===== config.mk =====
export PLATFORM = asap7
export DESIGN_NAME = serial_add_ctrl
export DESIGN_NICKNAME = d
export VERILOG_FILES = /design/src/rtl/serial_add_ctrl.sv
export SDC_FILE = /design/constraint.sdc
export NUM_CORES = 1
export LEC_CHECK = 0
export ABC_AREA = 1
export BUFFER_PORTS_ARGS = -buffer_cell BUFx4_ASAP7_75t_R
export CAP_MARGIN = 0
export CORE_MARGIN = 2.5
export CORE_UTILIZATION = 35
export CORNER = TC
export DETAILED_ROUTE_END_ITERATION = 8
export GPL_TIMING_DRIVEN = 0
export HOLD_SLACK_MARGIN = 10.0
export SETUP_SLACK_MARGIN = 15.0
export SLEW_MARGIN = 15
export SYNTH_ARGS = -nofsm -noshare
export SYNTH_HDL_FRONTEND = slang
export SYNTH_SLANG_ARGS = --single-unit

===== constraint.sdc =====
# times in ps, capacitances in fF
create_clock -name clk -period 475 [get_ports clk]
set_input_delay 47.5 -clock clk [delete_from_list [all_inputs] [get_ports clk]]
set_output_delay 47.5 -clock clk [all_outputs]
set_load 0.5 [all_outputs]

===== src/rtl/serial_add_ctrl.sv =====
// Bit-serial adder sequencer driving one shared external full-adder cell.
// Adds two WIDTH-bit operands LSB first, one bit pair per clock.
module serial_add_ctrl #(
    parameter int WIDTH = 8
) (
    input  logic             clk,
    input  logic             rst,
    input  logic             start,
    input  logic [WIDTH-1:0] op_a,
    input  logic [WIDTH-1:0] op_b,
    input  logic             cin,
    output logic             fa_a,
    output logic             fa_b,
    output logic             fa_c,
    input  logic             fa_s,
    input  logic             fa_cout,
    output logic             busy,
    output logic             done,
    output logic [WIDTH-1:0] sum,
    output logic             cout
);

    localparam int CW = $clog2(WIDTH) + 1;

    typedef enum logic [1:0] {
        IDLE = 2'd0,
        ADD  = 2'd1,
        DONE = 2'd2
    } state_t;

    state_t           state;
    state_t           state_nxt;
    logic [WIDTH-1:0] a_sh;
    logic [WIDTH-1:0] b_sh;
    logic [WIDTH-1:0] sum_sh;
    logic             carry;
    logic [CW-1:0]    cnt;
    logic             last;
    logic             load;

    assign last = (cnt == CW'(WIDTH - 1));
    // A new request is taken in IDLE or straight out of DONE (back-to-back)
    assign load = start && (state == IDLE || state == DONE);

    // State register
    always_ff @(posedge clk or posedge rst) begin
        if (rst) state <= IDLE;
        else     state <= state_nxt;
    end

    // Next-state logic
    always_comb begin
        state_nxt = state;
        unique case (state)
            IDLE:    if (start) state_nxt = ADD;
            ADD:     if (last)  state_nxt = DONE;
            DONE:    state_nxt = start ? ADD : IDLE;
            default: state_nxt = IDLE;
        endcase
    end

    // Outputs: adder cell is fed only while adding, idle-low otherwise
    always_comb begin
        busy = 1'b0;
        done = 1'b0;
        fa_a = 1'b0;
        fa_b = 1'b0;
        fa_c = 1'b0;
        unique case (state)
            ADD: begin
                busy = 1'b1;
                fa_a = a_sh[0];
                fa_b = b_sh[0];
                fa_c = carry;
            end
            DONE:    done = 1'b1;
            default: ;
        endcase
    end

    // Operand shifters, carry, bit counter and result registers
    always_ff @(posedge clk or posedge rst) begin
        if (rst) begin
            a_sh   <= '0;
            b_sh   <= '0;
            sum_sh <= '0;
            carry  <= 1'b0;
            cnt    <= '0;
            sum    <= '0;
            cout   <= 1'b0;
        end else if (load) begin
            a_sh  <= op_a;
            b_sh  <= op_b;
            carry <= cin;
            cnt   <= '0;
        end else if (state == ADD) begin
            a_sh   <= {1'b0, a_sh[WIDTH-1:1]};
            b_sh   <= {1'b0, b_sh[WIDTH-1:1]};
            sum_sh <= {fa_s, sum_sh[WIDTH-1:1]};
            carry  <= fa_cout;
            cnt    <= cnt + 1'b1;
            // Results only move on the final bit, so they hold during a new add
            if (last) begin
                sum  <= {fa_s, sum_sh[WIDTH-1:1]};
                cout <= fa_cout;
            end
        end
    end

endmodule


; After elaboration in Yosys (flattened, before gate mapping)
; Cells that the tools add are included.
[op_classes]
order_cmp = 0
mux = 17
eq_ne = 5
reduce_logical = 7
add_sub_neg = 1
n_div = 0
bitwise = 1
shifts = 0
mul = 0
[op_table]
columns = operator, n
row1 = 8-bit 2-to-1 mux, 4
row2 = 1-bit 2-to-1 mux, 8
row3 = 4-bit 2-to-1 mux, 2
row4 = 2-bit case mux with 3 select lines, 1
row5 = 4-bit by 1-bit adder with 4-bit output (second input constant), 1
row6 = 4-bit by 3-bit == test with 1-bit output (second input constant), 1
row7 = 2-bit 2-to-1 mux, 2
row8 = 2-bit != test (second input constant), 2
row9 = 2-bit AND reduction, 2
row10 = 3-bit AND reduction, 1
row11 = 2-bit by 1-bit == test with 1-bit output (second input constant), 1
row12 = 2-bit == test (second input constant), 1
row13 = 2-bit logical NOT, 1
row14 = 2-bit nonzero test, 1
row15 = 1-bit logical AND, 1
row16 = 1-bit logical OR, 1
row17 = 1-bit NOT, 1
[word_totals]
out_inout_bits = 14
input_bits = 22
romBits = 0
word_cells = 39
regBits = 40
mem_bits_rw = 0
n_memories = 0
latchBits = 0

; Longest topological paths before layout
; Gate-level depths: netlist of the first run.
[depth]
word_depth = 5
mapped_depth = 6

; Worst setup path before layout of the first run
; No wires, ideal clock.
[synth_timing]
path_type = reg2out
start = reg state[0]
end = out fa_a
slack_ps = 251.4
arrival_ps = 176.1
n_path_buf = 1
t_required_ps = 427.5
path_stages_with_launch = 5
path_cell_list = DFFASRHQNx1 NOR2x2 INVx3 BUFx12f NOR2x1
[synth_via]
elab_chain_cells = 2
[synth_rtl]
columns = item, line_no
row1 = from (decl), 31  ; state_t state;
row2 = from (signal assigned), 48  ; else state <= state_nxt;
row3 = 2-bit by 1-bit == test with 1-bit output, 69  ; unique case (state)
row4 = 1-bit 2-to-1 mux, 69
row5 = to (decl), 12  ; output logic fa_a,
; No other way between the ends.

; Final worst setup path of the first run
[layout_timing]
start = reg state[0]
end = out fa_b
[layout_via]
elab_chain_cells = 2
[layout_rtl]
columns = item, line_no
row1 = 2-bit by 1-bit == test with 1-bit output, 69
row2 = 1-bit 2-to-1 mux, 69
row3 = to (decl), 13  ; output logic fa_b,
; No other way between the ends.

==> impl_metrics.py, run 1 <==
metrics = {
    "yosys": {
        "yosys-top-cells-area": "DFFASRHQNx1, OAI21x1, NOR2x1",
        "synth.lib_cells_used.distinct": 23,
        "yosysTopAreaCell": "DFFASRHQNx1",
        "avgSynthCellArea_um2": 0.1563,
        "seq_area_frac_synth": 0.5032,
        "synthCells": 188,
        "syn_area_um2": 29.38,
        "ys_ff_latch": 39,
        "synth_top_area_share": 0.5032,
        "ys_warn_count": 1,
        "ys.flop_type": "DFFASRHQNx1",
        "async_flop_share": 1.000,
    },
    "critical_path": {
        "required_ps": 428,
        "endpoint_kind": "output port",
        "arrival_ps": 287,
        "worstPathMaxFanout": 10,
        "worstSetupPathType": "flip-flop to output port",
        "cp-start-kind": "flip-flop",
    },
    "floorplan": {
        "die_x_um": 14.16,
        "start_util": 0.3635,
        "die_h_um": 14.16,
        "core_area_um2": 80.83,
        "io_pins": 36,
        "die_area_um2": 200.5,
        "rows": 33,
    },
    "detailed_routing": {
        "wl_per_cell_um": 1.691,
        "dr.pass1.iters": 3,
        "drc": 0,
        "wirelength_um": 570,
        "ant_nets": 0,
        "first_iter_violations": 33,
        "vias": 1910,
        "viasPerCell": 5.668,
    },
    "cells_and_area": {
        "area_growth_syn_to_layout_pct": 28.14,
        "layout-drive-gt1-share": 0.2325,
        "diodes": 0,
        "finalNetCount": 292,
        "final_cell_area_um2": 37.65,
    },
    "pwr": {
        "p_total_w": 0.0005034,
        "p_per_area_mw_per_mm2": 13370,
        "total_leakage_power_nw": 23.05,
        "peakVddDrop_mv": 2.520,
    },
    "timing": {
        "period_share": 0.7037,
        "rsz0062_at_grt": "false",
        "finalSetupViolCount": 0,
        "fmax_mhz": 2992,
        "hold_viol_final": 0,
        "relSlewSlack": 0.6876,
        "fin_tns_setup_ps": 0,
        "fin_crit_ps": 334.3,
        "final_max_slew_viol_count": 0,
        "worst_slack_ps": 140.7,
        "clock_skew_ps": 5.024,
        "tightestPinTransition_ps": 99.98,
    },
    "global_route": {
        "grtUsagem3": 0.06887,
        "busiest_layer": "M2",
        "grt_pass1_vias": 1830,
        "grt_start_max_net_pins": 24,
        "globalRoutem4Util": 0.01318,
        "grt_first_pass_wirelength_um": 903,
        "grt_usage": 0.03570,
        "gr-usage-m2": 0.07601,
        "overflow": 0,
    },
    "placement": {
        "post_dp_cell_area_um2": 36.79,
        "gp_congestion": 0.5230,
        "port_buffers": 35,
        "pre_cts_ws_ps": 203.0,
        "hpwl_um": 438.4,
    },
    "clock_tree": {
        "numCtsBuffers": 5,
        "clkSinkCount": 39,
        "cts_resized": 0,
        "clk_pin_slew_ps": 35,
        "cts_max_level": 2,
        "postCtsSetupRepairBufs": 0,
        "insertion_delay_ps": 53,
        "ctsHoldBuffers": 0,
        "clk_path_buf_depth": 2,
        "root_buffer": "BUFx2",
        "cts_tree": "built",
    },
    "status": {
        "status": "complete, no violations",
    },
    "worst_hold_path": {
        "hold_path.class": "input port to flip-flop",
    },
    "job": {
        "drv_cap": 0,
    },
}
worst max-delay path, cell delays in order (launching register included):
cell	delay, ps
DFFASRHQNx1	88
NOR2x2	45
INVx3	30
BUFx12f	28
NOR2x1	11
BUFx4	28
registers in the layout (all words and copies together), names as in the netlist:
name and flops:
a_sh 8, b_sh 8, sum 8, sum_sh 7, cnt 4, state 2, carry 1, cout 1
power breakdown:
group | internal [W] | switching [W] | leakage [nW]
clock network | 0.0000268 | 0.0000305 | 0.887
logic | 0.000109 | 0.000150 | 15.6
registers | 0.000157 | 0.0000301 | 6.56
cell usage after synthesis (2+ instances only):
| library cell | n |
|---|---|
| NOR2x2 | 3 |
| DFFASRHQNx1 | 39 |
| OAI21x1 | 18 |
| AOI22x1 | 8 |
| NAND2x1 | 13 |
| NOR2x1 | 23 |
| AO21x1 | 9 |
| NAND2x2 | 2 |
| AND3x1 | 9 |
| NAND3x1 | 9 |
| INVx3 | 2 |
| INVx1 | 32 |
| BUFx3 | 3 |
| BUFx2 | 2 |
| AOI211x1 | 8 |
area by class of cell:
cell class | count | area, um2
fillers | 470 | 43.19
flip-flops and latches | 39 | 14.78
multi-input cells | 106 | 12.16
repair buffers | 37 | 3.878
well taps | 66 | 1.925
tie cells | 39 | 1.706
inverters | 35 | 1.618
clock buffers | 8 | 0.7873
plain buffers | 7 | 0.7873
stage by stage:
stage | utilization | hold WS, ps | std cells
2_1_floorplan | - | 51.49 | 226
3_3_place_gp | 0.4520 | 55.65 | 327
3_5_place_dp | 0.4551 | 56.64 | 328
4_1_cts | 0.4648 | 12.07 | 336
5_1_grt | 0.4657 | 10.40 | 337
6_report | 0.4657 | 13.37 | 337
metal layers:
metal | wire [um] | up-vias
M5 | 36 | 0
M2 | 217 | 1068
M1 | - | 728
M4 | 37 | 31
M7 | 0 | -
M3 | 278 | 83
M6 | 0 | 0
worst paths after layout:
path	startpoint	to	slack [ps]	depth (start not counted)
min	op_b[0]	b_sh[0]$_DFFE_PP0P_	13	3
max reg2reg	state[0]$_DFFE_PP0P_	sum[6]$_DFFE_PP0P_	233	5
max	state[0]$_DFFE_PP0P_	fa_b	141	5
min reg2reg	b_sh[3]$_DFFE_PP0P_	b_sh[3]$_DFFE_PP0P_	54	1
min in group asynchronous	rst	b_sh[3]$_DFFE_PP0P_	16	2
max in group asynchronous	rst	sum_sh[1]$_DFFE_PP0P_	377	3
logic make-up (layout without fill, tap and decap cells):
kind of cell / after synthesis / in the layout / share of synthesized area
AND/OR/NAND/NOR: 59 / 59 / 0.2079
buffers and inverters: 42 / 87 / 0.08139
flip-flops: 39 / 39 / 0.5032
AO/OA/AOI/OAI: 47 / 47 / 0.2060
other: 1 / 39 / 0.001489
cells in the final DEF, fill, tap and decap left out:
cell type / instances
AOI22x1: 8
NOR2x2: 3
BUFx12: 1
AOI21x1: 1
INVx3: 2
DFFASRHQNx1: 39
OAI22x1: 1
OAI21x1: 18
BUFx4f: 1
NAND2x2: 2
AOI211x1: 8
BUFx3: 3
INVx1: 31
NAND2x1: 13
AO21x1: 9
TIEHIx1: 39
BUFx12f: 1
BUFx4: 35
BUFx8: 2
BUFx2: 9
NAND3x1: 9
AO31x2: 1
NOR2x1: 23
AND3x1: 9
OA21x2: 1
INVx2: 2
Power figures use the tool's default switching activity.
==> inputs of run 2 (changes only) <==
Clock period 475 ps to 280 ps, I/O delays scaled along.
==> run 2 against run 1 <==
Effect of this change:
- sequential cell count unchanged
- utilization increased by 3.5 points
- first-iteration DRC count decreased by 18%
- die area unchanged
- non-clock buffer count increased by 37
- critical path depth decreased by 1
- global-route usage increased by 0.097 points
- hold slack got worse by 1.7 ps
- sequential share of layout area decreased by 2.8 points
- cell area increased by 7.6%
- power increased by 77%
- final cell count increased by 11%
- critical endpoint is now done
==> impl_metrics.py, run 2 (synthesized netlist as in run 1, its figures left out) <==
metrics = {
    "status": {
        "status": "complete, no violations",
    },
    "global_route": {
        "busiest_layer": "M2",
        "globalRoutem4Util": 0.01059,
        "grt_usage": 0.03667,
        "grtUsagem3": 0.07191,
        "grt_first_pass_wirelength_um": 932,
        "overflow": 0,
        "grt_pass1_vias": 1958,
        "gr-usage-m2": 0.07885,
        "grt_start_max_net_pins": 24,
    },
    "critical_path": {
        "arrival_ps": 226,
        "endpoint_kind": "output port",
        "reg2regPathDepth": 7,
        "crit_chain": "BUFx3, INVx3, NOR2x1, BUFx4",
        "critPathMaxStageDelay_ps": 78,
        "path_buf_inv": 3,
        "required_ps": 252,
        "worstPathMaxFanout": 10,
        "reg2reg_to": "carry$_DFFE_PP0P_",
        "crit-reg2reg-launch": "state[0]$_DFFE_PP0P_",
        "cp-start-kind": "flip-flop",
        "reg2reg_slack_ps": 30,
        "worstSetupPathType": "flip-flop to output port",
        "crit_slowest_cell": "DFFASRHQNx1",
        "crit_family": "buffers and inverters",
    },
    "pwr": {
        "peakVddDrop_mv": 4.372,
        "p_per_area_mw_per_mm2": 22040,
        "total_leakage_power_nw": 26.09,
    },
    "worst_hold_path": {
        "whs_path_depth": 4,
        "min_from": "op_b[6]",
        "min_to": "b_sh[6]$_DFFE_PP0P_",
        "hold_path.class": "input port to flip-flop",
    },
    "timing": {
        "fin_crit_ps": 253.5,
        "relSlewSlack": 0.6845,
        "clock_skew_ps": 5.059,
        "final_max_slew_viol_count": 0,
        "tightestPinTransition_ps": 101.0,
        "fmax_mhz": 3944,
        "rsz0062_at_grt": "false",
        "period_share": 0.9055,
        "fin_tns_setup_ps": 0,
        "finalSetupViolCount": 0,
        "hold_viol_final": 0,
    },
    "detailed_routing": {
        "ant_nets": 0,
        "drc": 0,
        "wl_m4_um": 28,
        "wirelength_um": 589,
        "vias": 2063,
        "first_iter_violations": 27,
        "dr.pass1.iters": 2,
        "wl_per_cell_um": 1.575,
        "viasPerCell": 5.516,
        "wirelength_m2_um": 232,
        "wl_m3_um": 289,
    },
    "cells_and_area": {
        "multi_input_area_um2": 12.16,
        "layout-drive-gt1-share": 0.3312,
        "finalNetCount": 329,
        "n_fill_cell": 453,
        "regArea_um2": 14.78,
        "area_growth_syn_to_layout_pct": 37.86,
        "top_regs": "a_sh x8, b_sh x8, sum x8",
        "final_cell_mix": "BUFx2, DFFASRHQNx1, TIEHIx1, BUFx4, INVx1",
        "utilization": 0.5011,
        "diodes": 0,
    },
    "clock_tree": {
        "cts_max_level": 2,
        "cts_tree": "built",
        "clk_path_buf_depth": 2,
        "clkSinkCount": 39,
        "root_buffer": "BUFx2",
        "numCtsBuffers": 5,
        "clk_pin_slew_ps": 36,
        "insertion_delay_ps": 53,
    },
    "floorplan": {
        "die_h_um": 14.16,
        "die_area_um2": 200.5,
        "core_area_um2": 80.83,
        "rows": 33,
        "io_pins": 36,
        "start_util": 0.3635,
        "die_x_um": 14.16,
    },
    "placement": {
        "gp_congestion": 0.5230,
        "hpwl_um": 438.4,
        "port_buffers": 35,
    },
    "job": {
        "drv_cap": 0,
    },
}
[run 2: changes by cell type in the layout (fill, tap and decap cells not counted), sizes merged]
cell / previous run / this run
BUF: 52 / 89
[run 2: per-layer routing]
layer	part of all wire	vias to the layer above
M4	0.048	31
M1	-	802
M7	0	-
M6	0	0
M2	0.39	1163
M3	0.49	67
M5	0.066	0
[run 2: cell type report]
cell class,count,share of cell area
inverter,35,0.04140
sequential,39,0.3650
clock buffer,8,0.01944
buffer,7,0.01944
timing repair buffer,74,0.1649
multi-input combinational,106,0.3002
tie,39,0.04212
tap,66,0.04752
[run 2: report_power, final]
part           internal (W)  total (W)  switching (W)
sequential         0.000266   0.000315      0.0000493
clock             0.0000455  0.0000976      0.0000521
combinational      0.000214   0.000480       0.000266
total              0.000525   0.000893       0.000367
[run 2: how the worst max path moves through the flow]
| stage | start | end | slack [ps] | depth (start not counted) |
|---|---|---|---|---|
| 6_report | state[0]$_DFFE_PP0P_ | done | 26 | 4 |
| 5_1_grt | state[0]$_DFFE_PP0P_ | done | 16 | 4 |
| 4_1_cts | state[1]$_DFFE_PP0P_ | fa_b | 15 | 6 |
| 3_5_place_dp | state[0]$_DFFE_PP0P_ | fa_b | 28 | 5 |
| 3_3_place_gp | state[0]$_DFFE_PP0P_ | fa_b | 30 | 5 |
| 2_1_floorplan | state[0]$_DFFE_PP0P_ | cnt[3]$_DFFE_PP0P_ | 65 | 4 |
[run 2: what timing repair did]
item / 4_1_cts / 5_1_grt
setup buffers: 4 / 3
endpoints found under the setup margin: 5 / 4
hold endpoints to repair: 42 / 5
hold buffers: 26 / 5
resized for setup: 2 / 2
[run 2: per-stage QoR]
step / setup slack (ps) / hold WS (ps) / total power [W] / std cells / area (um2)
global route: 16.40 / 10.02 / 0.0009336 / 374 / 40.50
finish: 26.47 / 11.69 / 0.0008926 / 374 / 40.50
CTS: 15.48 / 10.16 / 0.0008879 / 366 / 39.85
global placement: 29.77 / 55.65 / 0.0007641 / 327 / 36.54
floorplan: 64.92 / 31.99 / 0.0006655 / 226 / 31.04
detailed placement: 27.53 / 56.64 / 0.0007684 / 328 / 36.79
[run 2: worst reg2reg max path, stage delays in order (launching register included)]
cell and delay (ps):
DFFASRHQNx1 78, BUFx3 33, NAND2x2 19, INVx3 22, NOR2x2 19, BUFx3 32, AOI211x1 21, BUFx2 24
==> inputs of run 3 (changes only) <==
Settings changed: ABC_AREA 1 to default.
==> run 3 against run 2 <==
Effect of this change:
- combinational power decreased by 9.4%
- area after synthesis decreased by 4.0%
- hold slack improved by 1.1 ps
- largest cell class unchanged
- largest power group unchanged
==> impl_metrics.py, run 3 <==
metrics = {
    "status": {
        "status": "complete, no violations",
    },
    "timing": {
        "relSlewSlack": 0.7186,
        "clock_skew_ps": 3.945,
        "holdWs_ps": 12.77,
        "rsz0062_at_grt": "false",
        "final_max_slew_viol_count": 0,
        "fmax_mhz": 3953,
        "finalSetupViolCount": 0,
        "tightestPinTransition_ps": 90.06,
        "fin_tns_setup_ps": 0,
        "hold_viol_final": 0,
        "worst_slack_ps": 27.03,
        "period_share": 0.9034,
        "fin_crit_ps": 253.0,
    },
    "critical_path": {
        "arrival_ps": 225,
        "worstPathMaxFanout": 7,
        "required_ps": 252,
        "endpoint_kind": "output port",
        "crit-reg2reg-launch": "state[0]$_DFFE_PP0P_",
        "reg2reg_slack_ps": 29,
        "worstSetupPathType": "flip-flop to output port",
        "cp-start-kind": "flip-flop",
        "reg2reg_to": "b_sh[1]$_DFFE_PP0P_",
        "reg2regPathDepth": 5,
    },
    "clock_tree": {
        "insertion_delay_ps": 52,
        "clk_pin_slew_ps": 35,
        "clk_path_buf_depth": 2,
        "cts_max_level": 2,
        "clkSinkCount": 39,
        "root_buffer": "BUFx2",
        "numCtsBuffers": 5,
        "cts_tree": "built",
    },
    "floorplan": {
        "io_pins": 36,
        "die_area_um2": 195.4,
        "rows": 32,
        "core_area_um2": 76.98,
        "die_x_um": 13.98,
        "start_util": 0.3665,
        "die_h_um": 13.98,
    },
    "detailed_routing": {
        "ant_nets": 0,
        "first_iter_violations": 80,
        "wirelength_m2_um": 237,
        "wirelength_um": 567,
        "drc": 0,
        "viasPerCell": 5.847,
        "wl_per_cell_um": 1.668,
        "wl_m4_um": 42,
        "dr.pass1.iters": 4,
        "wl_m3_um": 259,
        "vias": 1988,
    },
    "cells_and_area": {
        "n_fill_cell": 438,
        "diodes": 0,
        "final_cell_mix": "DFFASRHQNx1, TIEHIx1, BUFx4, INVx1, BUFx2",
        "area_growth_syn_to_layout_pct": 34.11,
        "layout-drive-gt1-share": 0.3877,
        "regArea_um2": 14.78,
        "top_regs": "a_sh x8, b_sh x8, sum x8",
        "finalNetCount": 297,
        "multi_input_area_um2": 10.38,
    },
    "yosys": {
        "async_flop_share": 1.000,
        "avgSynthCellArea_um2": 0.1603,
        "syn_area_um2": 28.21,
        "synth.lib_cells_used.distinct": 26,
        "synth_most_common_cell": "DFFASRHQNx1",
        "synthCells": 176,
        "ys_warn_count": 1,
        "ys.flop_type": "DFFASRHQNx1",
        "yosysTopAreaCell": "DFFASRHQNx1",
        "synth_top_area_share": 0.5240,
        "yosys-top-cells-area": "DFFASRHQNx1, OA21x2, INVx1",
        "ys_ff_latch": 39,
        "seq_area_frac_synth": 0.5240,
        "synth_commonest_cells": "DFFASRHQNx1, INVx1, OA21x2",
    },
    "placement": {
        "port_buffers": 35,
        "pre_cts_ws_ps": 37.35,
        "hpwl_um": 433.3,
        "gp_congestion": 0.5358,
    },
    "worst_hold_path": {
        "hold_path.class": "input port to flip-flop",
        "min_from": "op_b[3]",
        "min_to": "b_sh[3]$_DFFE_PP0P_",
        "whs_path_depth": 3,
    },
    "global_route": {
        "grt_pass1_vias": 1797,
        "grt_start_max_net_pins": 22,
        "grt_first_pass_wirelength_um": 908,
        "grt_usage": 0.03596,
        "overflow": 0,
    },
    "pwr": {
        "p_per_area_mw_per_mm2": 22280,
        "peakVddDrop_mv": 4.734,
        "total_leakage_power_nw": 25.72,
    },
    "job": {
        "drv_cap": 0,
    },
}
## run 3: final cells by class
cell class,count,share of cell area
Sequential cell,39,0.3908
Multi-Input combinational cell,88,0.2744
Timing Repair Buffer,55,0.1407
Tap cell,64,0.04933
Tie cell,39,0.04509
Inverter,34,0.04162
Buffer,13,0.03931
Clock buffer,8,0.01888
## run 3: report_power, final
group          internal [W]  leakage (nW)  switching [W]
Combinational      0.000236          18.0       0.000199
Clock             0.0000401         0.784      0.0000523
Sequential         0.000278          6.96      0.0000375
Total              0.000554          25.7       0.000288
## run 3: worst max-delay path, cell delays in order, from the launching register on
cell	delay, ps
DFFASRHQNx1	67
BUFx6f	25
NAND2x2	17
INVx3	13
BUFx6f	21
BUFx4	26
## run 3: worst max path at each step
stage | startpoint | end | slack [ps] | cells after the start
floorplan | state[0]$_DFFE_PP0P_ | b_sh[0]$_DFFE_PP0P_ | 65 | 4
global placement | state[0]$_DFFE_PP0P_ | busy | 40 | 5
detailed placement | state[0]$_DFFE_PP0P_ | busy | 37 | 5
CTS | state[1]$_DFFE_PP0P_ | busy | 15 | 5
global route | state[1]$_DFFE_PP0P_ | busy | 17 | 5
finish | state[1]$_DFFE_PP0P_ | busy | 27 | 5
## run 3: repair_timing
action	in CTS	in global routing
setup buffers	3	4
hold endpoints to repair	28	2
hold buffers	11	1
gates resized for setup	2	3
pin swaps	0	1
setup endpoints to repair	3	2
## run 3: kinds of logic (layout without fill, tap and decap cells)
| logic type | Yosys count | after routing | synth area share |
|---|---|---|---|
| compound gates | 41 | 41 | 0.2016 |
| buf+inv | 48 | 110 | 0.1065 |
| flops | 39 | 39 | 0.5240 |
| other cells | 1 | 39 | 0.001550 |
| simple gates | 47 | 47 | 0.1664 |
## run 3: through the flow
stage / std cells / util / total power [W] / cell area, um2
final: 340 / 0.4915 / 0.0008428 / 37.84
after global routing: 340 / 0.4915 / 0.0008796 / 37.84
after CTS: 335 / 0.4850 / 0.0008319 / 37.34
after detailed placement: 314 / 0.4623 / 0.0007331 / 35.59
after global placement: 313 / 0.4587 / 0.0007277 / 35.31
after floorplan: 214 / - / 0.0006326 / 29.87
## run 3: per-layer routing
metal,up-vias,track usage,share of wire
M4,22,0.01741,0.074
M3,70,0.06372,0.46
M5,0,0.01505,0.051
M1,766,-,-
M6,0,0,0
M2,1130,0.08035,0.42
M7,-,0,0
